**src/rtl/sample_read_arbiter_pkg.sv**
```systemverilog
// -----------------------------------------------------------------------------
// sample_read_arbiter_pkg
//
// Purpose : Shared definitions for the sample-buffer read-port arbiter and
//           the blocks that talk to it (L1A transfer sequencer, JTAG readout).
//           Holds the state encoding, the default grant timeout, the
//           last-served flag values and the next-state function that each
//           triplicated copy of the arbiter state evaluates.
//
// Contents:
//   arb_state_t      - FSM state encoding (1xx encodings are illegal)
//   TIMEOUT_DEFAULT  - default maximum grant length in cycles
//   LAST_DAQ/JTAG    - values of the round-robin last-served flag
//   TMR_COPIES       - number of redundant register copies
//   arb_next_t       - bundle of next values for one register copy
//   sat_inc()        - 8-bit saturating increment
//   arb_next()       - next-state / next-counter / next-flag computation
// -----------------------------------------------------------------------------
package sample_read_arbiter_pkg;

    typedef enum logic [2:0] {
        ST_IDLE     = 3'b000,
        ST_GNT_DAQ  = 3'b001,
        ST_GNT_JTAG = 3'b010,
        ST_RELEASE  = 3'b011
    } arb_state_t;

    localparam logic [7:0] TIMEOUT_DEFAULT = 8'd200;

    localparam logic LAST_DAQ  = 1'b0;
    localparam logic LAST_JTAG = 1'b1;

    localparam int TMR_COPIES = 3;

    // Next values for one copy of the protected registers.
    typedef struct packed {
        logic [2:0] state;
        logic [7:0] cnt;
        logic       last;
        logic       timeout_err;
    } arb_next_t;

    function automatic logic [7:0] sat_inc(input logic [7:0] value);
        return (value == 8'hFF) ? value : value + 8'd1;
    endfunction

    // All inputs to this function are voted (or primary) values, so every
    // copy that evaluates it computes the same result; a corrupted copy is
    // therefore overwritten with the majority's next value on the next edge.
    //   limit : TIMEOUT-1, the counter value on which a grant is forced off
    //   arb_en: low for the first edge after reset, blocks arbitration
    function automatic arb_next_t arb_next(
        input logic [2:0] st,
        input logic [7:0] cnt,
        input logic       last,
        input logic       daq_elig,
        input logic       jtag_elig,
        input logic       daq_done,
        input logic       jtag_done,
        input logic       arb_en,
        input logic [7:0] limit
    );
        arb_next_t n;
        n.state       = ST_IDLE;
        n.cnt         = 8'd0;
        n.last        = last;
        n.timeout_err = 1'b0;

        case (st)
            ST_IDLE: begin
                if (arb_en) begin
                    // Tie goes to whoever was not served last.
                    if (daq_elig && (!jtag_elig || (last == LAST_JTAG))) begin
                        n.state = ST_GNT_DAQ;
                        n.last  = LAST_DAQ;
                    end else if (jtag_elig) begin
                        n.state = ST_GNT_JTAG;
                        n.last  = LAST_JTAG;
                    end
                end
            end

            ST_GNT_DAQ: begin
                n.cnt = sat_inc(cnt);
                if (daq_done) begin
                    n.state = ST_RELEASE;
                end else if (cnt == limit) begin
                    n.state       = ST_RELEASE;
                    n.timeout_err = 1'b1;
                end else begin
                    n.state = ST_GNT_DAQ;
                end
            end

            ST_GNT_JTAG: begin
                n.cnt = sat_inc(cnt);
                if (jtag_done) begin
                    n.state = ST_RELEASE;
                end else if (cnt == limit) begin
                    n.state       = ST_RELEASE;
                    n.timeout_err = 1'b1;
                end else begin
                    n.state = ST_GNT_JTAG;
                end
            end

            // Release is a single turnaround cycle; illegal codes recover
            // through Idle as well.
            default: begin
                n.state = ST_IDLE;
            end
        endcase

        return n;
    endfunction

endpackage

```
**src/rtl/tmr_vote.sv**
```systemverilog
// -----------------------------------------------------------------------------
// tmr_vote
//
// Purpose : Bitwise 2-of-3 majority voter for triplicated registers.
//
// Parameters:
//   WIDTH   - number of bits per copy
// Ports:
//   copy_a  - first register copy
//   copy_b  - second register copy
//   copy_c  - third register copy
//   voted   - per-bit majority of the three copies
// -----------------------------------------------------------------------------
module tmr_vote #(
    parameter int WIDTH = 1
) (
    input  logic [WIDTH-1:0] copy_a,
    input  logic [WIDTH-1:0] copy_b,
    input  logic [WIDTH-1:0] copy_c,
    output logic [WIDTH-1:0] voted
);

    for (genvar gi = 0; gi < WIDTH; gi++) begin : g_bit
        assign voted[gi] = (copy_a[gi] & copy_b[gi])
                         | (copy_a[gi] & copy_c[gi])
                         | (copy_b[gi] & copy_c[gi]);
    end

endmodule

```
**src/rtl/sample_read_arbiter.sv**
```systemverilog
// -----------------------------------------------------------------------------
// sample_read_arbiter
//
// Purpose : Arbitrates the sample-buffer read port between the DAQ transfer
//           sequencer and the JTAG readout path. Round-robin on ties, a
//           one-cycle Release turnaround after every grant, and a forced
//           release when a grant exceeds TIMEOUT cycles. State, grant
//           counter and last-served flag are triplicated and voted.
//
// Parameters:
//   TIMEOUT     - maximum grant length in cycles (1..255)
// Ports:
//   CLK         - clock, rising edge active
//   RST_B       - asynchronous active-low reset
//   DAQ_REQ     - DAQ level request, held until granted
//   DAQ_DONE    - one-cycle pulse, DAQ releases the read port
//   JTAG_REQ    - JTAG level request, held until granted
//   JTAG_DONE   - one-cycle pulse, JTAG releases the read port
//   JTAG_MODE   - 1 makes DAQ requests ineligible
//   DAQ_GNT     - DAQ owns the read port
//   JTAG_GNT    - JTAG owns the read port
//   RD_SEL      - read mux select, 0 = DAQ, 1 = JTAG, held outside grants
//   BUSY        - FSM not in Idle
//   TIMEOUT_ERR - one-cycle pulse during a Release caused by timeout
//   XSTATE      - voted state encoding for debug
// -----------------------------------------------------------------------------
module sample_read_arbiter
    import sample_read_arbiter_pkg::*;
#(
    parameter logic [7:0] TIMEOUT = TIMEOUT_DEFAULT
) (
    input  logic       CLK,
    input  logic       RST_B,
    input  logic       DAQ_REQ,
    input  logic       DAQ_DONE,
    input  logic       JTAG_REQ,
    input  logic       JTAG_DONE,
    input  logic       JTAG_MODE,
    output logic       DAQ_GNT,
    output logic       JTAG_GNT,
    output logic       RD_SEL,
    output logic       BUSY,
    output logic       TIMEOUT_ERR,
    output logic [2:0] XSTATE
);

    // Counter value in the last allowed grant cycle.
    localparam logic [7:0] LIMIT = TIMEOUT - 8'd1;

    logic [2:0] state_copy [TMR_COPIES];
    logic [7:0] cnt_copy   [TMR_COPIES];
    logic       last_copy  [TMR_COPIES];
    logic       err_copy   [TMR_COPIES];

    logic [2:0] state_vote;
    logic [7:0] cnt_vote;
    logic       last_vote;
    logic       err_vote;

    logic       daq_elig;
    logic       jtag_elig;
    logic       arb_en_reg;
    logic       rd_sel_reg;

    assign daq_elig  = DAQ_REQ & ~JTAG_MODE;
    assign jtag_elig = JTAG_REQ;

    // Holds arbitration off for the first edge after reset release so that
    // the first grant can only be taken on the second rising edge.
    always_ff @(posedge CLK or negedge RST_B) begin
        if (!RST_B) begin
            arb_en_reg <= 1'b0;
        end else begin
            arb_en_reg <= 1'b1;
        end
    end

    // -------------------------------------------------------------------------
    // Triplicated state: each copy has its own next-state logic, fed only by
    // voted values, and its own register.
    // -------------------------------------------------------------------------
    for (genvar gi = 0; gi < TMR_COPIES; gi++) begin : g_tmr
        logic [2:0] state_reg;
        logic [7:0] cnt_reg;
        logic       last_reg;
        logic       err_reg;
        arb_next_t  nxt;

        // Next-state logic for this copy.
        always_comb begin
            nxt = arb_next(state_vote, cnt_vote, last_vote,
                           daq_elig, jtag_elig, DAQ_DONE, JTAG_DONE,
                           arb_en_reg, LIMIT);
        end

        // State register for this copy.
        always_ff @(posedge CLK or negedge RST_B) begin
            if (!RST_B) begin
                state_reg <= ST_IDLE;
                cnt_reg   <= 8'd0;
                last_reg  <= LAST_JTAG;
                err_reg   <= 1'b0;
            end else begin
                state_reg <= nxt.state;
                cnt_reg   <= nxt.cnt;
                last_reg  <= nxt.last;
                err_reg   <= nxt.timeout_err;
            end
        end

        assign state_copy[gi] = state_reg;
        assign cnt_copy[gi]   = cnt_reg;
        assign last_copy[gi]  = last_reg;
        assign err_copy[gi]   = err_reg;
    end

    tmr_vote #(.WIDTH(3)) u_vote_state (
        .copy_a (state_copy[0]),
        .copy_b (state_copy[1]),
        .copy_c (state_copy[2]),
        .voted  (state_vote)
    );

    tmr_vote #(.WIDTH(8)) u_vote_cnt (
        .copy_a (cnt_copy[0]),
        .copy_b (cnt_copy[1]),
        .copy_c (cnt_copy[2]),
        .voted  (cnt_vote)
    );

    tmr_vote #(.WIDTH(1)) u_vote_last (
        .copy_a (last_copy[0]),
        .copy_b (last_copy[1]),
        .copy_c (last_copy[2]),
        .voted  (last_vote)
    );

    tmr_vote #(.WIDTH(1)) u_vote_err (
        .copy_a (err_copy[0]),
        .copy_b (err_copy[1]),
        .copy_c (err_copy[2]),
        .voted  (err_vote)
    );

    // -------------------------------------------------------------------------
    // Outputs: decoded from the voted state register, so grants are glitch-
    // free and drop as soon as reset clears the state.
    // -------------------------------------------------------------------------
    always_comb begin
        DAQ_GNT  = 1'b0;
        JTAG_GNT = 1'b0;
        RD_SEL   = rd_sel_reg;
        BUSY     = (state_vote != ST_IDLE);
        case (state_vote)
            ST_GNT_DAQ: begin
                DAQ_GNT = 1'b1;
                RD_SEL  = 1'b0;
            end
            ST_GNT_JTAG: begin
                JTAG_GNT = 1'b1;
                RD_SEL   = 1'b1;
            end
            default: begin
            end
        endcase
    end

    // Remembers the last mux select so Release/Idle keep the port steered
    // at the most recent owner.
    always_ff @(posedge CLK or negedge RST_B) begin
        if (!RST_B) begin
            rd_sel_reg <= 1'b0;
        end else begin
            rd_sel_reg <= RD_SEL;
        end
    end

    assign TIMEOUT_ERR = err_vote;
    assign XSTATE      = state_vote;

endmodule

```
**config.mk**
```make
export PLATFORM = asap7
export DESIGN_NAME = sample_read_arbiter
export DESIGN_NICKNAME = d
export VERILOG_FILES = /design/src/rtl/sample_read_arbiter_pkg.sv /design/src/rtl/tmr_vote.sv /design/src/rtl/sample_read_arbiter.sv
export SDC_FILE = /design/constraint.sdc
export NUM_CORES = 1
export LEC_CHECK = 0
export BUFFER_PORTS_ARGS = -buffer_cell BUFx2_ASAP7_75t_R
export CAP_MARGIN = 5
export CELL_PAD_IN_SITES_DETAIL_PLACEMENT = 1
export CELL_PAD_IN_SITES_GLOBAL_PLACEMENT = 2
export CORE_MARGIN = 1
export CORE_UTILIZATION = 37
export CORNER = BC
export CTS_BUF_LIST = BUFx8_ASAP7_75t_R
export DETAILED_ROUTE_END_ITERATION = 8
export PLACE_DENSITY_LB_ADDON = 0.1
export REMOVE_ABC_BUFFERS = 1
export SYNTH_ARGS = -nofsm -noshare
export SYNTH_HDL_FRONTEND = slang
export SYNTH_SLANG_ARGS = --single-unit
export TNS_END_PERCENT = 100
```
**constraint.sdc**
```tcl
# times in ps, capacitances in fF
create_clock -name CLK -period 210 [get_ports CLK]
set_input_delay 42 -clock CLK [delete_from_list [all_inputs] [get_ports CLK]]
set_output_delay 42 -clock CLK [all_outputs]
set_load 5 [all_outputs]
```
**asap7_excerpts/config.mk**
```make
# Excerpt of asap7/config.mk
# A value set with ?= is a default, which the design's own settings replace.
export DONT_USE_CELLS          = *x1p*_ASAP7* *xp*_ASAP7*
export DONT_USE_CELLS          += SDF* ICG*
export PLACE_DENSITY ?= 0.60
export MIN_ROUTING_LAYER       ?= M2
export MIN_CLK_ROUTING_LAYER   ?= M4
export MAX_ROUTING_LAYER       ?= M7
```
**asap7_excerpts/tech.lef**
```lef
# Excerpt of asap7/lef/asap7_tech_1x_201209.lef
LAYER M1
  TYPE ROUTING ;
  DIRECTION VERTICAL ;
  PITCH 0.036 ;
  WIDTH 0.018 ;
END M1
LAYER M2
  TYPE ROUTING ;
  DIRECTION HORIZONTAL ;
  WIDTH 0.018 ;
  PITCH 0.045 0.036 ;
END M2
LAYER M3
  TYPE ROUTING ;
  DIRECTION VERTICAL ;
  PITCH 0.036 ;
  WIDTH 0.018 ;
END M3
LAYER M4
  TYPE ROUTING ;
  DIRECTION HORIZONTAL ;
  PITCH 0.048 ;
  WIDTH 0.024 ;
END M4
LAYER M5
  TYPE ROUTING ;
  DIRECTION VERTICAL ;
  PITCH 0.048 ;
  WIDTH 0.024 ;
END M5
LAYER M6
  TYPE ROUTING ;
  DIRECTION HORIZONTAL ;
  PITCH 0.064 ;
  WIDTH 0.032 ;
END M6
LAYER M7
  TYPE ROUTING ;
  DIRECTION VERTICAL ;
  PITCH 0.064 ;
  WIDTH 0.032 ;
  TYPE ROUTING ;
  DIRECTION VERTICAL ;
END M7
# Excerpt of asap7/lef/asap7sc7p5t_28_R_1x_220121a.lef
SITE asap7sc7p5t
  CLASS CORE ;
  SIZE 0.054 BY 0.270 ;
END asap7sc7p5t
```
**asap7_excerpts/setRC.tcl**
```tcl
# Excerpt of asap7/setRC.tcl
# Resistance in kohm and capacitance in fF, per um of wire. Final timing uses extracted values instead.
set_layer_rc -layer M2 -resistance 4.62311E-02 -capacitance 1.84542E-01
set_layer_rc -layer M3 -resistance 3.63251E-02 -capacitance 1.53955E-01
set_layer_rc -layer M4 -resistance 2.03083E-02 -capacitance 1.89434E-01
set_layer_rc -layer M5 -resistance 1.93005E-02 -capacitance 1.71593E-01
set_layer_rc -layer M6 -resistance 1.18619E-02 -capacitance 1.76146E-01
set_layer_rc -layer M7 -resistance 1.25311E-02 -capacitance 1.47030E-01
set_wire_rc -signal -resistance 3.23151E-02 -capacitance 1.73323E-01
set_wire_rc -clock -resistance 5.13971E-02 -capacitance 1.44549E-01
```
**asap7_excerpts/cells.lib**
```liberty
/* Excerpt of the cell library that the flow read, with its values unchanged. It holds, for a
   selection of cell families, the type with the most total area after synthesis of run 1. Some
   cells of the worst setup path after layout of run 1 are included. Some of that path's arcs have
   their delay table, in full. All files have the units and conditions of the first. Other cells,
   attributes and tables are omitted. */
/* asap7/lib/NLDM/asap7sc7p5t_INVBUF_RVT_FF_nldm_220122.lib.gz */
library (asap7sc7p5t_INVBUF_RVT_FF_nldm_211120) {
  delay_model : table_lookup;
  capacitive_load_unit (1,ff);
  leakage_power_unit : "1pW";
  time_unit : "1ps";
  voltage_unit : "1V";
  nom_temperature : 0;
  nom_voltage : 0.77;
  operating_conditions (PVT_0P77V_0C) {
    process : 1;
    temperature : 0;
    voltage : 0.77;
  }
  lu_table_template (delay_template_7x7_x1) {
    variable_1 : input_net_transition;
    variable_2 : total_output_net_capacitance;
  }
  cell (BUFx2_ASAP7_75t_R) {
    area : 0.0729;
    pin (Y) {
      direction : output;
      function : "A";
      timing () {
        related_pin : "A";
        timing_sense : positive_unate;
        timing_type : combinational;
        cell_rise (delay_template_7x7_x1) {
          index_1 ("5, 10, 20, 40, 80, 160, 320");
          index_2 ("1.44, 2.88, 5.76, 11.52, 23.04, 46.08, 92.16");
          values ( \
            "12.833, 15.1458, 19.2469, 27.0069, 42.2618, 72.6543, 133.354", \
            "14.375, 16.6819, 20.7855, 28.5441, 43.7948, 74.1835, 134.892", \
            "17.1077, 19.4002, 23.4934, 31.2509, 46.5124, 76.8973, 137.61", \
            "20.8177, 23.184, 27.2907, 35.1222, 50.3904, 80.7705, 141.482", \
            "25.6039, 28.1015, 32.3042, 40.0777, 55.4388, 85.8452, 146.558", \
            "31.6728, 34.398, 38.8072, 46.5747, 61.8341, 92.0182, 152.527", \
            "38.4882, 41.6179, 46.4592, 54.3858, 69.8277, 100.137, 160.306" \
          );
        }
      }
    }
    pin (A) {
      direction : input;
      capacitance : 0.577042;
    }
  }
  cell (INVx1_ASAP7_75t_R) {
    area : 0.04374;
    leakage_power () {
      value : 32.6162;
    }
    pin (Y) {
      direction : output;
      function : "!A";
      timing () {
        related_pin : "A";
        timing_sense : negative_unate;
        timing_type : combinational;
        cell_rise (delay_template_7x7_x1) {
          index_1 ("5, 10, 20, 40, 80, 160, 320");
          index_2 ("0.72, 1.44, 2.88, 5.76, 11.52, 23.04, 46.08");
          values ( \
            "5.14806, 7.10554, 10.9386, 18.4988, 33.611, 63.8098, 124.057", \
            "6.61307, 8.77241, 12.5882, 20.1878, 35.2695, 65.3812, 125.717", \
            "8.68634, 11.5546, 16.0743, 23.6779, 38.7117, 68.7532, 129.057", \
            "11.5826, 15.3862, 21.4407, 30.6086, 45.8807, 76.0423, 136.01", \
            "15.5679, 20.7902, 28.861, 41.2033, 59.6935, 89.9615, 149.886", \
            "21.3729, 28.3053, 39.0587, 55.8996, 80.5968, 117.616, 178.899", \
            "30.1036, 39.2435, 53.6985, 75.924, 109.691, 159.007, 233.942" \
          );
        }
      }
    }
    pin (A) {
      direction : input;
      capacitance : 0.683716;
    }
  }
}
/* asap7/lib/NLDM/asap7sc7p5t_SIMPLE_RVT_FF_nldm_211120.lib.gz */
library (asap7sc7p5t_SIMPLE_RVT_FF_nldm_250407) {
  cell (OR3x1_ASAP7_75t_R) {
    area : 0.08748;
    cell_leakage_power : 72.8067;
    leakage_power () {
      value : 72.8067;
    }
    pin (Y) {
      direction : output;
      function : "(A) + (B) + (C)";
    }
    pin (A) {
      direction : input;
      capacitance : 0.653695;
    }
    pin (B) {
      direction : input;
      capacitance : 0.613187;
    }
    pin (C) {
      direction : input;
      capacitance : 0.646268;
    }
  }
}
/* asap7/lib/NLDM/asap7sc7p5t_SEQ_RVT_FF_nldm_220123.lib */
library (asap7sc7p5t_SEQ_RVT_FF_nldm_220123) {
  cell (DFFASRHQNx1_ASAP7_75t_R) {
    area : 0.37908;
    leakage_power () {
      value : 190.671;
    }
    pin (QN) {
      direction : output;
      function : "IQN";
    }
    pin (CLK) {
      direction : input;
      capacitance : 0.503152;
    }
    pin (D) {
      direction : input;
      capacitance : 0.623429;
    }
    pin (RESETN) {
      direction : input;
      capacitance : 0.802909;
    }
    pin (SETN) {
      direction : input;
      capacitance : 1.16446;
    }
    ff (IQN,IQNN) {
      clear : "!SETN";
      clocked_on : "CLK";
      next_state : "!D";
      preset : "!RESETN";
    }
  }
}
```
# Word level (Yosys, flattened, before mapping)
# Cells that the tools add are included.
[totals] reg_bits=15 out_inout_bits=8 word_cells=43
[op_classes] n_addsub=1 eq_ne=5 muxes=21 bitwise_logic=2 reduce_logical=8
[ops] cell="$eq A8 B8 Y1 const B" count=2
[ops] cell="$mux W8" count=2
[ops] cell="$mux W1" count=10
[ops] cell="$mux W3" count=3
[ops] cell="$pmux W3 S3" count=1
[ops] cell="$add A8 B1 Y8 const B" count=1
[ops] cell="$mux W2" count=3
[ops] cell="$pmux W1 S2" count=2
[ops] cell="$eq A3 B1 Y1 const B" count=1
[ops] cell="$eq A3 B2 Y1 const B" count=1
[ops] cell="$logic_not A3 Y1" count=1
[ops] cell="$reduce_and A3 Y1" count=1
[ops] cell="$reduce_bool A3 Y1" count=1
[ops] cell="$ne A2 B2 Y1 const B" count=1
[ops] cell="$reduce_bool A2 Y1" count=1
[ops] cell="$reduce_or A2 Y1" count=1
[ops] cell="$and A1 B1 Y1" count=1
[ops] cell="$logic_and A1 B1 Y1" count=1
[ops] cell="$logic_not A1 Y1" count=1
[ops] cell="$logic_or A1 B1 Y1" count=1
[ops] cell="$not A1 Y1" count=1

# Logic depth before layout (Yosys ltp)
# Gate-level depths: netlist of run 1.
[logic_depth] word_depth=6 mapped_depth=5 mapped_depth_nobuf=4

# Modules after synthesis
# A second synthesis of run 1 with hierarchy kept.
[hier_totals] hier_cells=97 hier_area_um2=12.947
[by_module_without_submodules] module="sample_read_arbiter" instances=1 cells_each=84 area_per_inst_um2=11.241 seq_area_each_um2=5.307
[by_module_without_submodules] module="tmr_vote at u_vote_cnt" instances=1 cells_each=8 area_per_inst_um2=1.050 seq_area_each_um2=0.000
[by_module_without_submodules] module="tmr_vote at u_vote_state" instances=1 cells_each=3 area_per_inst_um2=0.394 seq_area_each_um2=0.000
[by_module_without_submodules] module="tmr_vote at u_vote_err ..." instances=2 cells_each=1 area_per_inst_um2=0.131 seq_area_each_um2=0.000

# Worst setup path before layout of run 1
# No wires, ideal clock.
[synth_path] kind="register -> register" startpoint="register g_tmr[2].state_reg[1]" endpoint="register g_tmr[2].err_reg" setup_ps=15.1 arrival_ps=153.1 path_slack_ps=41.8 path_stages_with_launch=5 path_buffers=0 synth_period_minus_slack_ps=168.2 path_cell_list="DFFASRHQNx1 > INVx1 > AND2x4 > AO22x1 > AND5x1"
[synth_rtl] element="start, declared" line_no="sample_read_arbiter.sv:83" text="logic [2:0] state_reg;"
[synth_rtl] element="start signal, assigned" line_no="sample_read_arbiter.sv:104" text="state_reg <= nxt.state;"
[synth_rtl] element="end signal, assigned" line_no="sample_read_arbiter.sv:107" text="err_reg <= nxt.timeout_err;"
[synth_rtl] element="end, declared" line_no="sample_read_arbiter.sv:86" text="logic err_reg;"

# Worst setup path after layout of run 1
[layout_path] startpoint="register g_tmr[2].state_reg[1]" endpoint="output RD_SEL"
[layout_via] elab_chain_cells=2
[layout_rtl] element="$eq A3 B2 Y1 / $eq A3 B1 Y1 (equally long branches)" line_no="sample_read_arbiter.sv:154" text="case (state_vote)"
[layout_rtl] element="$pmux W1 S2 (*)" line_no="sample_read_arbiter.sv:154"
[layout_rtl] element="end, declared" line_no="sample_read_arbiter.sv:41" text="output logic RD_SEL,"
# Mark *: on every way between the ends. The rest lies on a longest branch, timed or not.

# Cells and area after synthesis of run 1, for the excerpt's cell types
[synth_cell_usage] cell="DFFASRHQNx1" count=14 area_um2=5.307
[synth_cell_usage] cell="INVx1" count=16 area_um2=0.700
[synth_cell_usage] cell="OR3x1" count=6 area_um2=0.525
[synth_cell_usage] cell="BUFx2" count=1 area_um2=0.073
[synth_cell_usage] cell="types not in the excerpt (25)" count=44 area_um2=4.622
[synth_cell_usage] cell="all cells" count=81 area_um2=11.227

# Slew, load and delay along the final worst setup path of run 1
# With extracted wires. A load is pins plus wire; the timer also models wire resistance, so a delay can differ from the table's value at that load.
[layout_launch] kind="register -> output" launch_clock_arrival_ps=32.7
[layout_arcs] cell="DFFASRHQNx1" pins="CLK->QN" edge_in_out="rise->fall" wire_delay_in_ps=0.0 in_slew_ps=9.8 fanout=6 load_fF=5.85 arc_delay_ps=57.4
[layout_arcs] cell="INVx1" pins="A->Y" edge_in_out="fall->rise" wire_delay_in_ps=0.8 in_slew_ps=42.9 fanout=3 load_fF=2.68 arc_delay_ps=20.9
[layout_arcs] cell="MAJx2" pins="A->Y" edge_in_out="rise->rise" wire_delay_in_ps=0.3 in_slew_ps=26.4 fanout=2 load_fF=1.56 arc_delay_ps=22.6
[layout_arcs] cell="BUFx2" pins="A->Y" edge_in_out="rise->rise" wire_delay_in_ps=0.1 in_slew_ps=10.0 fanout=1 load_fF=5.22 arc_delay_ps=19.7
[layout_path_end] arrival_ps=155.0 t_required_ps=168.0 path_slack_ps=13.0

==> results.md, run 1 <==
- Int Power: 0.299 mW
- DR pass1 iterations: 2
- Max clock buf depth: 2
- Die Wd: 7.51 um
- Final Hold Fails: 0
- Total track usage: 4.68%
- Placed wire-length estimate: 157 um
- Number of flip-flops under the largest register name: 8
- M4 WL: 10 um
- DR vias/cell: 5.26
- Flop pwr share: 29.7%
- Site Rows: 20
- Total CTS buffers: 3
- CTS Sinks: 14
- Vias in the first global route: 783
- Max_cap viols: 0
- Leakage: 6.47 nW
- Largest net degree at the start of global routing: 15
- Fraction of layout cells with a size suffix above 1: 27.8%
- Slew @ Worst Pin: 64.9 ps
- Worst-path clk slew: 10 ps
- Die footprint: 56.4 um2
- Die H: 7.51 um
- Ant diodes: 0
- Post-synth cell types: 29
- Core Area: 29.5 um2
- H-tree Lvls: 1
- Ordered cell list for the critical path: INVx1, MAJx2, BUFx2
- Worst EP required: 168 ps
- Setup violators final: 0
- Iteration-0 DRC Markers: 13
- Filler instances: 213
- Final WL: 197 um
- First-pass GRT wire length: 339 um
- Fin. max-slew vios: 0
- Place WS: 35.2 ps
- RSZ-0062 raised after global routing: false
- Gate power share: 45.5%
- Synth Cell Area: 11.2 um2
- Max VDD drop: 12200 uV
- Fmax: 5080 MHz
- Final core area utilization: 48.4%
- Most frequent cells in the layout: 16 x INVx1, 15 x TIEHIx1, 14 x DFFASRHQNx1, 13 x BUFx2, 6 x OR3x1
- Nets: 116
- Net Sw Frac: 39.0%
- Io pins: 15
- Async S/R FF share, synth: 100%
- ANT nets after route: 0
- Synth Warn #: 1
- Critical path type: flop to output port
- Routed len/inst: 1.33 um
- Crit-path max FO: 6
- Most common cell after layout, fill and taps aside: INVx1
- Post_cts resized: 0
- Clock Latency Late Sink: 33 ps
- M3 wire len: 88 um
- Fin Setup TNS: 0 ps
- Crit start category: flop
- CP max stage delay: 57 ps
- Synthesized area per cell: 0.139 um2
- Cells after synthesis: 81
- Vias: 778
- Post-layout min period: 197 ps
- Remaining global-route overflow: 0
- Synth Register Bits: 14
- Post-route clock period utilization: 93.8%
- Top_reg_cell synth: DFFASRHQNx1
- M2 wire length: 88 um
- CP top delay family: flip-flops
- CTS tree: done
- Power per standard cell area: 34400 mW/mm2
- Register area share after synthesis: 47.3%
- Slowest-stage cell, CP: DFFASRHQNx1
- Buf/Inv on CP: 2
- Final setup margin: 13.0 ps
- Min-delay worst type: primary input to async pin
- Worst EP arrival: 155 ps
- Hold_buf cts: 0
- Clk_skew: 0.898 ps
- Crit end category: output port
- Clock power frac: 24.8%
- Initial core utilization: 38.1%
- Status: finished, final reports clean
- P&R area growth vs syn: 27.0%
- Postcts setup bufs: 0
- Placer Congestion: 0.469
- Residual DRC: 0
- Rel. slew slack: 79.7%
- Port Buffers: 13
- Switch Pwr: 0.191 mW
- CTS root buf: BUFx8
Yosys cell counts (2+ instances only):
cell | n | area (um2)
AND4x1 | 3 | 0.306
INVx1 | 16 | 0.700
DFFASRHQNx1 | 14 | 5.31
AND2x4 | 2 | 0.292
OA211x2 | 2 | 0.233
AND5x1 | 2 | 0.233
NAND2x1 | 4 | 0.350
OA21x2 | 3 | 0.306
AND3x1 | 3 | 0.262
BUFx3 | 2 | 0.175
NOR2x1 | 2 | 0.175
OR3x1 | 6 | 0.525
AO21x1 | 4 | 0.350
OAI21x1 | 2 | 0.233
AND2x2 | 2 | 0.175
through the flow:
step	std cells	hold WS [ps]	power, mW	instance area (um2)
after floorplan	91	16.2	0.323	11.4
after detailed placement	144	47.0	0.372	13.6
after global placement	144	45.8	0.372	13.6
final	148	13.8	0.491	14.3
after global routing	148	14.8	0.508	14.3
after CTS	148	14.6	0.495	14.3
per-layer routing:
| metal | part of all wire (%) | vias to the layer above | track usage, % |
|---|---|---|---|
| M2 | 45 | 433 | 10.8 |
| M5 | 5.1 | 0 | 2.74 |
| M7 | 0 | - | 0 |
| M6 | 0 | 0 | 0 |
| M3 | 45 | 29 | 8.25 |
| M1 | - | 302 | - |
| M4 | 5.1 | 14 | 1.38 |
power groups by stage:
stage	combinational, mW	sequential, mW	clock [mW]
5_1_grt	0.234	0.148	0.126
3_5_place_dp	0.225	0.148	0
4_1_cts	0.225	0.146	0.123
2_1_floorplan	0.180	0.143	0
6_report	0.223	0.146	0.122
3_3_place_gp	0.224	0.148	0
layout make-up:
type | instances | area (um2) | share of cell area, %
sequential | 14 | 5.31 | 37.2
multi-input combinational | 44 | 4.68 | 32.8
tap | 40 | 1.17 | 8.18
timing repair buffer | 13 | 0.948 | 6.65
inverter | 17 | 0.758 | 5.32
clock buffer | 4 | 0.700 | 4.91
tie | 16 | 0.700 | 4.91
worst paths after layout:
kind | depth (start not counted) | to | from | slack (ps)
max | 3 | RD_SEL | g_tmr[2].state_reg[1] | 13
min | 1 | g_tmr[2].cnt_reg[5] | RST_B | 14
max reg2reg | 4 | g_tmr[2].cnt_reg[1] | g_tmr[2].cnt_reg[1] | 35
min reg2reg | 1 | g_tmr[2].cnt_reg[7] | g_tmr[2].cnt_reg[7] | 47
max in group asynchronous | 1 | g_tmr[2].last_reg | RST_B | 170
min in group CLK | 3 | g_tmr[2].state_reg[0] | JTAG_DONE | 37
cells by family after synthesis:
logic type	after synthesis	synth area share, %
fa+ha+maj	1	1.17
simple gates	27	24.0
buf+inv	21	10.3
flops	14	47.3
xor+xnor	2	2.99
compound gates	14	13.5
other cells	2	0.779
No activity file was read; power rests on OpenSTA's default activity.
==> run 2: changes to the inputs <==
--- a/config.mk
+++ b/config.mk
@@ -7,10 +7,10 @@
 export LEC_CHECK = 0
 export BUFFER_PORTS_ARGS = -buffer_cell BUFx2_ASAP7_75t_R
 export CAP_MARGIN = 5
-export CELL_PAD_IN_SITES_DETAIL_PLACEMENT = 1
-export CELL_PAD_IN_SITES_GLOBAL_PLACEMENT = 2
+export CELL_PAD_IN_SITES_DETAIL_PLACEMENT = 0
+export CELL_PAD_IN_SITES_GLOBAL_PLACEMENT = 1
 export CORE_MARGIN = 1
-export CORE_UTILIZATION = 37
+export CORE_UTILIZATION = 45
 export CORNER = BC
 export CTS_BUF_LIST = BUFx8_ASAP7_75t_R
 export DETAILED_ROUTE_END_ITERATION = 8
==> run 2 against run 1 <==
  * Final cell count down 2.7%
  * Clock power about the same
  * Sequential share of layout area up 0.31 points
  * First-iteration DRC count up 23%
  * Critical path type unchanged
  * Largest power group unchanged
==> results.md, run 2 (synthesized netlist as in run 1, its figures left out) <==
- Status: finished, final reports clean (unchanged)
- Rel. slew slack: 79.9% (was 79.7%)
- Largest net degree at the start of global routing: 15 (unchanged)
- Port Buffers: 13 (unchanged)
- Post-layout min period: 194 ps (was 197 ps)
- Max clock buf depth: 2 (unchanged)
- DP Cell Count: 140 (was 144)
- Crit-path max FO: 6 (unchanged)
- Final WL: 180 um (was 197 um)
- Crit end category: output port (unchanged)
- Clock Latency Late Sink: 33 ps (about the same)
- Min Hold Slack: 12.4 ps (was 13.8 ps)
- Clk_skew: 0.896 ps (was 0.898 ps)
- Nets: 116 (unchanged)
- Die H: 6.99 um (was 7.51 um)
- Remaining global-route overflow: 0 (unchanged)
- Leakage: 6.47 nW (unchanged)
- Post_cts resized: 0 (unchanged)
- Fin cells: 144 (was 148)
- DR vias/cell: 5.34 (was 5.26)
- RSZ-0062 raised after global routing: false (unchanged)
- Die Wd: 6.99 um (was 7.51 um)
- CTS root buf: BUFx8 (unchanged)
- Total CTS buffers: 3 (unchanged)
- Residual DRC: 0 (unchanged)
- Final Hold Fails: 0 (unchanged)
- Placed wire-length estimate: 143 um (was 157 um)
- Hold_buf cts: 0 (unchanged)
- Iteration-0 DRC Markers: 16 (was 13)
- Worst EP required: 168 ps (about the same)
- Most common cell after layout, fill and taps aside: INVx1 (unchanged)
- Vias: 769 (was 778)
- Max VDD drop: 11100 uV (was 12200 uV)
- Max_cap viols: 0 (unchanged)
- Filler instances: 142 (was 213)
- Crit start category: flop (unchanged)
- ANT nets after route: 0 (unchanged)
- Total track usage: 5.18% (was 4.68%)
- Critical path type: flop to output port (unchanged)
- H-tree Lvls: 1 (unchanged)
- Fin. max-slew vios: 0 (unchanged)
- Die footprint: 48.9 um2 (was 56.4 um2)
- Initial core utilization: 46.5% (was 38.1%)
- Most frequent cells in the layout: 16 x INVx1, 15 x TIEHIx1, 14 x DFFASRHQNx1, 13 x BUFx2, 6 x OR3x1 (unchanged)
- CTS tree: done (unchanged)
- Postcts setup bufs: 0 (unchanged)
- Min-delay worst type: primary input to async pin (unchanged)
- First-pass GRT wire length: 315 um (was 339 um)
- DR pass1 iterations: 3 (was 2)
- P&R area growth vs syn: 26.0% (was 27.0%)
- CTS Sinks: 14 (unchanged)
- Fin Setup TNS: 0 ps (unchanged)
- Worst-path clk slew: 10 ps (about the same)
- Setup violators final: 0 (unchanged)
- Slew @ Worst Pin: 64.4 ps (was 64.9 ps)
- Ant diodes: 0 (unchanged)
- Vias in the first global route: 737 (was 783)
- Number of flip-flops under the largest register name: 8 (unchanged)
- Fmax: 5150 MHz (was 5080 MHz)
- Placer Congestion: 0.475 (was 0.469)
- Post-route clock period utilization: 92.4% (was 93.8%)
- Core Area: 24.1 um2 (was 29.5 um2)
- Power per standard cell area: 34500 mW/mm2 (was 34400 mW/mm2)
- Io pins: 15 (unchanged)
- Routed len/inst: 1.25 um (was 1.33 um)
- Site Rows: 18 (was 20)
- Worst EP arrival: 152 ps (was 155 ps)
- Fraction of layout cells with a size suffix above 1: 27.8% (unchanged)
-- run 2: cell counts in the layout (fill, tap and decap cells not counted) --
Identical to the previous run, type by type.
-- run 2: layout make-up --
class                   instances  area, um2  share of cell area [%]
clock buffers                   4      0.700                    4.95
well taps                      36       1.05                    7.42
multi-input cells              44       4.68                    33.1
inverters                      17      0.758                    5.36
flip-flops and latches         14       5.31                    37.5
tie cells                      16      0.700                    4.95
repair buffers                 13      0.948                    6.70
-- run 2: worst paths after layout --
path | startpoint | endpoint | slack [ps] | cells after the start
worst min register to register | g_tmr[2].cnt_reg[7] | g_tmr[2].cnt_reg[7] | 47 | 1
worst max register to register | g_tmr[2].cnt_reg[1] | g_tmr[2].cnt_reg[1] | 35 | 4
max in group asynchronous | RST_B | g_tmr[2].last_reg | 169 | 1
worst max-delay path | g_tmr[2].state_reg[1] | RD_SEL | 16 | 3
worst min-delay path | RST_B | g_tmr[2].cnt_reg[5] | 12 | 1
min in group CLK | JTAG_DONE | g_tmr[2].state_reg[0] | 37 | 3
-- run 2: power by group --
| part | switching [mW] | total, mW | internal (mW) |
|---|---|---|---|
| clock | 0.0348 | 0.121 | 0.0858 |
| combinational | 0.122 | 0.223 | 0.101 |
| sequential | 0.0327 | 0.145 | 0.113 |
-- run 2: layer usage --
metal	routed length, um	vias to the layer above	part of all wire, %	GRT usage [%]
M1	-	302	-	-
M2	70	416	39	11.5
M3	85	36	47	8.80
M4	10	15	5.6	1.68
M5	13	0	7.2	3.88
M6	0	0	0	0
M7	0	-	0	0
-- run 2: per-stage QoR --
step                      util [%]  setup WS [ps]  cell area [um2]  power (mW)
after detailed placement      55.7           36.4             13.4       0.371
after CTS                     58.6           15.2             14.1       0.492
after floorplan                  -           37.4             11.4       0.323
after global routing          58.6           11.7             14.1       0.506
final                         58.6           15.9             14.1       0.488
after global placement        55.7           37.3             13.4       0.369
-- run 2: critical path, cell delays in order, from the launching register on --
cell and delay [ps]:
DFFASRHQNx1 56, INVx1 20, MAJx2 22, BUFx2 20
==> run 3: changes to the inputs <==
--- a/config.mk
+++ b/config.mk
@@ -10,7 +10,7 @@
 export CELL_PAD_IN_SITES_DETAIL_PLACEMENT = 0
 export CELL_PAD_IN_SITES_GLOBAL_PLACEMENT = 1
 export CORE_MARGIN = 1
-export CORE_UTILIZATION = 45
+export CORE_UTILIZATION = 46
 export CORNER = BC
 export CTS_BUF_LIST = BUFx8_ASAP7_75t_R
 export DETAILED_ROUTE_END_ITERATION = 8
@@ -18,5 +18,7 @@
 export REMOVE_ABC_BUFFERS = 1
 export SYNTH_ARGS = -nofsm -noshare
 export SYNTH_HDL_FRONTEND = slang
+export SYNTH_HIERARCHICAL = 1
+export SYNTH_MINIMUM_KEEP_SIZE = 0
 export SYNTH_SLANG_ARGS = --single-unit
 export TNS_END_PERCENT = 100
==> run 3 against run 2 <==
  * The flow now finishes with violations (negative setup slack)
  * Clock power about the same
  * Critical path depth grew 3
  * First-iteration DRC count is 38% lower
  * Register-to-register slack got worse by 22 ps
  * Via count grew 15%
  * Sequential power decreased by 48%
  * Non-clock buffer count up 5
  * Critical path type unchanged
  * Sequential share of layout area down 6.2 points
==> results.md, run 3 <==
- FF-to-FF Start: g_tmr[1].cnt_reg[1] (was g_tmr[2].cnt_reg[1])
- DR pass1 iterations: 2 (was 3)
- Capturing point of the worst reg2reg path: g_tmr[1].cnt_reg[2] (was g_tmr[2].cnt_reg[1])
- Iteration-0 DRC Markers: 10 (was 16)
- Synthesized area per cell: 0.133 um2 (was 0.139 um2)
- Placer Congestion: 0.491 (was 0.475)
- Die Wd: 7.31 um (was 6.99 um)
- Largest net degree at the start of global routing: 15 (unchanged)
- DR vias/cell: 5.13 (was 5.34)
- Async S/R FF share, synth: 100% (unchanged)
- Synth top area cells: DFFASRHQNx1 41%, MAJx2 13%, INVx1 8.1% (was DFFASRHQNx1 47%, INVx1 6.2%, OR3x1 4.7%)
- Placed wire-length estimate: 153 um (was 143 um)
- Final setup margin: -2.81 ps (was 15.9 ps)
- Clk_skew: 0.968 ps (was 0.896 ps)
- Max_cap viols: 0 (unchanged)
- Cells after synthesis: 97 (was 81)
- Min-delay worst type: primary input to async pin (unchanged)
- Fin. max-slew vios: 0 (unchanged)
- Core Area: 26.9 um2 (was 24.1 um2)
- Final Hold Fails: 0 (unchanged)
- Most frequent cell after synthesis: INVx1 (unchanged)
- Post-synth cell types: 26 (was 29)
- Most frequent cells after synthesis: 24 x INVx1, 14 x DFFASRHQNx1, 13 x MAJx2, 6 x OA21x2 (was 16 x INVx1, 14 x DFFASRHQNx1, 6 x OR3x1, 4 x AO21x1, 4 x NAND2x1)
- Setup violators final: 1 (was 0)
- Compound-Gate Fraction of Synth Area: 13.6% (was 13.5%)
- Most frequent cells in the layout: 20 x INVx1, 15 x TIEHIx1, 14 x DFFASRHQNx1, 13 x MAJx2, 10 x BUFx2 (was 16 x INVx1, 15 x TIEHIx1, 14 x DFFASRHQNx1, 13 x BUFx2, 6 x OR3x1)
- M2 wire length: 77 um (was 70 um)
- Post-route clock period utilization: 101% (was 92.4%)
- Crit-path max FO: 3 (was 6)
- Synthesized-area fraction occupied by adder cells: 13.2% (was 1.17%)
- Synth Warn #: 36 (was 1)
- Total track usage: 5.24% (was 5.18%)
- Dominant cell type by area after synthesis: DFFASRHQNx1 (unchanged)
- CTS root buf: BUFx8 (unchanged)
- Worst EP required: 168 ps (about the same)
- Io pins: 15 (unchanged)
- Register area share after synthesis: 41.0% (was 47.3%)
- Clock Latency Late Sink: 33 ps (about the same)
- Die footprint: 53.4 um2 (was 48.9 um2)
- Crit start category: flop (unchanged)
- P&R area growth vs syn: 30.9% (was 26.0%)
- Max clock buf depth: 2 (unchanged)
- Post-layout min period: 213 ps (was 194 ps)
- Vias: 883 (was 769)
- Largest family of logic cells by synthesized area: simple AND/OR/NAND/NOR gates (unchanged)
- Nets: 142 (was 116)
- Ant diodes: 0 (unchanged)
- R2R cell count: 6 (was 4)
- Synth Register Bits: 14 (unchanged)
- Simple-gate area share of the yosys netlist: 17.9% (was 24.0%)
- Fin cells: 172 (was 144)
- Vias in the first global route: 832 (was 737)
- Die H: 7.31 um (was 6.99 um)
- Final WL: 203 um (was 180 um)
- CTS Sinks: 14 (unchanged)
- Remaining global-route overflow: 0 (unchanged)
- CTS tree: done (unchanged)
- Total CTS buffers: 3 (unchanged)
- Max VDD drop: 5840 uV (was 11100 uV)
- Crit end category: output port (unchanged)
- ANT nets after route: 0 (unchanged)
- Top_reg_cell synth: DFFASRHQNx1 (unchanged)
- M3 wire len: 100 um (was 85 um)
- XOR/XNOR Fraction of Synth Area: 4.95% (was 2.99%)
- Routed len/inst: 1.18 um (was 1.25 um)
- Place WS: 14.7 ps (was 36.4 ps)
- DP Cell Count: 164 (was 140)
- Fmax: 4700 MHz (was 5150 MHz)
- Power per standard cell area: 14700 mW/mm2 (was 34500 mW/mm2)
- Number of flip-flops under the largest register name: 8 (unchanged)
- Initial core utilization: 48.2% (was 46.5%)
- Critical path type: flop to output port (unchanged)
- Most common cell after layout, fill and taps aside: INVx1 (unchanged)
- First-pass GRT wire length: 336 um (was 315 um)
- Worst-path clk slew: 9 ps (was 10 ps)
- M4 WL: 11 um (was 10 um)
- Hold_buf cts: 0 (unchanged)
- Post-synth top area share: 41.0% (was 47.3%)
- Status: complete, but fails checks (was finished, final reports clean)
- Failing checks: negative setup slack
- Residual DRC: 0 (unchanged)
- H-tree Lvls: 1 (unchanged)
- Site Rows: 19 (was 18)
- Rel. slew slack: 84.8% (was 79.9%)
- Port Buffers: 13 (unchanged)
- Synth Cell Area: 12.9 um2 (was 11.2 um2)
- Filler instances: 160 (was 142)
- RSZ-0062 raised after global routing: true (was false)
- R2r setup slk: 12 ps (was 35 ps)
- Fraction of layout cells with a size suffix above 1: 47.0% (was 27.8%)
- Slew @ Worst Pin: 48.7 ps (was 64.4 ps)
- Leakage: 9.58 nW (was 6.47 nW)
- Worst EP arrival: 171 ps (was 152 ps)
==> run 3: metal layers <==
layer | vias up | share of wire (%) | GRT usage, %
M1 | 372 | - | -
M2 | 460 | 38 | 10.7
M3 | 34 | 49 | 9.93
M4 | 17 | 5.4 | 1.95
M5 | 0 | 6.9 | 3.41
M6 | 0 | 0 | 0
M7 | - | 0 | 0
==> run 3: cell families (layout without fill, tap and decap cells) <==
kind of cell,count (synthesis),after routing
other,2,18
buffers and inverters,25,46
AND/OR/NAND/NOR,24,24
flip-flops,14,14
XOR/XNOR,4,4
AO/OA/AOI/OAI,15,15
adder cells (fa/ha/maj),13,13
==> run 3: critical path, cell delays in order (launching register included) <==
cell	delay, ps
DFFASRHQNx1	42
INVx2	11
MAJx2	22
INVx2	6
OR3x1	26
AOI21x1	12
BUFx3	18
==> run 3: how the worst max path moves through the flow <==
| stage | from | to | slack [ps] | depth (start not counted) |
|---|---|---|---|---|
| after detailed placement | g_tmr[1].cnt_reg[1] | g_tmr[1].cnt_reg[1] | 15 | 6 |
| after global routing | g_tmr[1].state_reg[1] | RD_SEL | -8 | 6 |
| after global placement | g_tmr[1].cnt_reg[1] | g_tmr[1].cnt_reg[4] | 15 | 6 |
| final | g_tmr[1].state_reg[1] | RD_SEL | -3 | 6 |
| after floorplan | g_tmr[1].state_reg[1] | RD_SEL | 13 | 5 |
| after CTS | g_tmr[1].state_reg[1] | RD_SEL | -3 | 6 |
==> run 3: power by group <==
| group | switching (mW) | total (mW) | internal, mW |
|---|---|---|---|
| Clock | 0.0356 | 0.121 | 0.0858 |
| Sequential | 0.00239 | 0.0755 | 0.0731 |
| Combinational | 0.0303 | 0.0523 | 0.0220 |
| Total | 0.0683 | 0.249 | 0.181 |
==> run 3: final cells by class <==
cell class | count | area [um2] | area share [%]
clock buffer | 4 | 0.700 | 4.13
tap | 38 | 1.11 | 6.54
multi-input combinational | 56 | 6.44 | 38.0
tie | 18 | 0.787 | 4.65
inverter | 24 | 1.11 | 6.54
timing repair buffer | 18 | 1.49 | 8.78
sequential | 14 | 5.31 | 31.3
==> run 3: timing repair <==
action	in CTS	in global routing
resized for setup	9	1
setup buffers	3	1
pin swaps	4	1
endpoints found under the setup margin	3	3
==> run 3: metrics by stage <==
| step | setup TNS (ps) | hold WS, ps | total power [mW] | instance area, um2 | util [%] |
|---|---|---|---|---|---|
| 6_report | -2.81 | 11.9 | 0.249 | 16.9 | 63.0 |
| 2_1_floorplan | 0 | 16.2 | 0.115 | 13.6 | - |
| 3_3_place_gp | 0 | 37.4 | 0.125 | 15.7 | 58.5 |
| 3_5_place_dp | 0 | 37.6 | 0.126 | 15.7 | 58.5 |
| 5_1_grt | -10.6 | 13.0 | 0.257 | 16.9 | 63.0 |
| 4_1_cts | -3.00 | 13.3 | 0.250 | 16.8 | 62.7 |
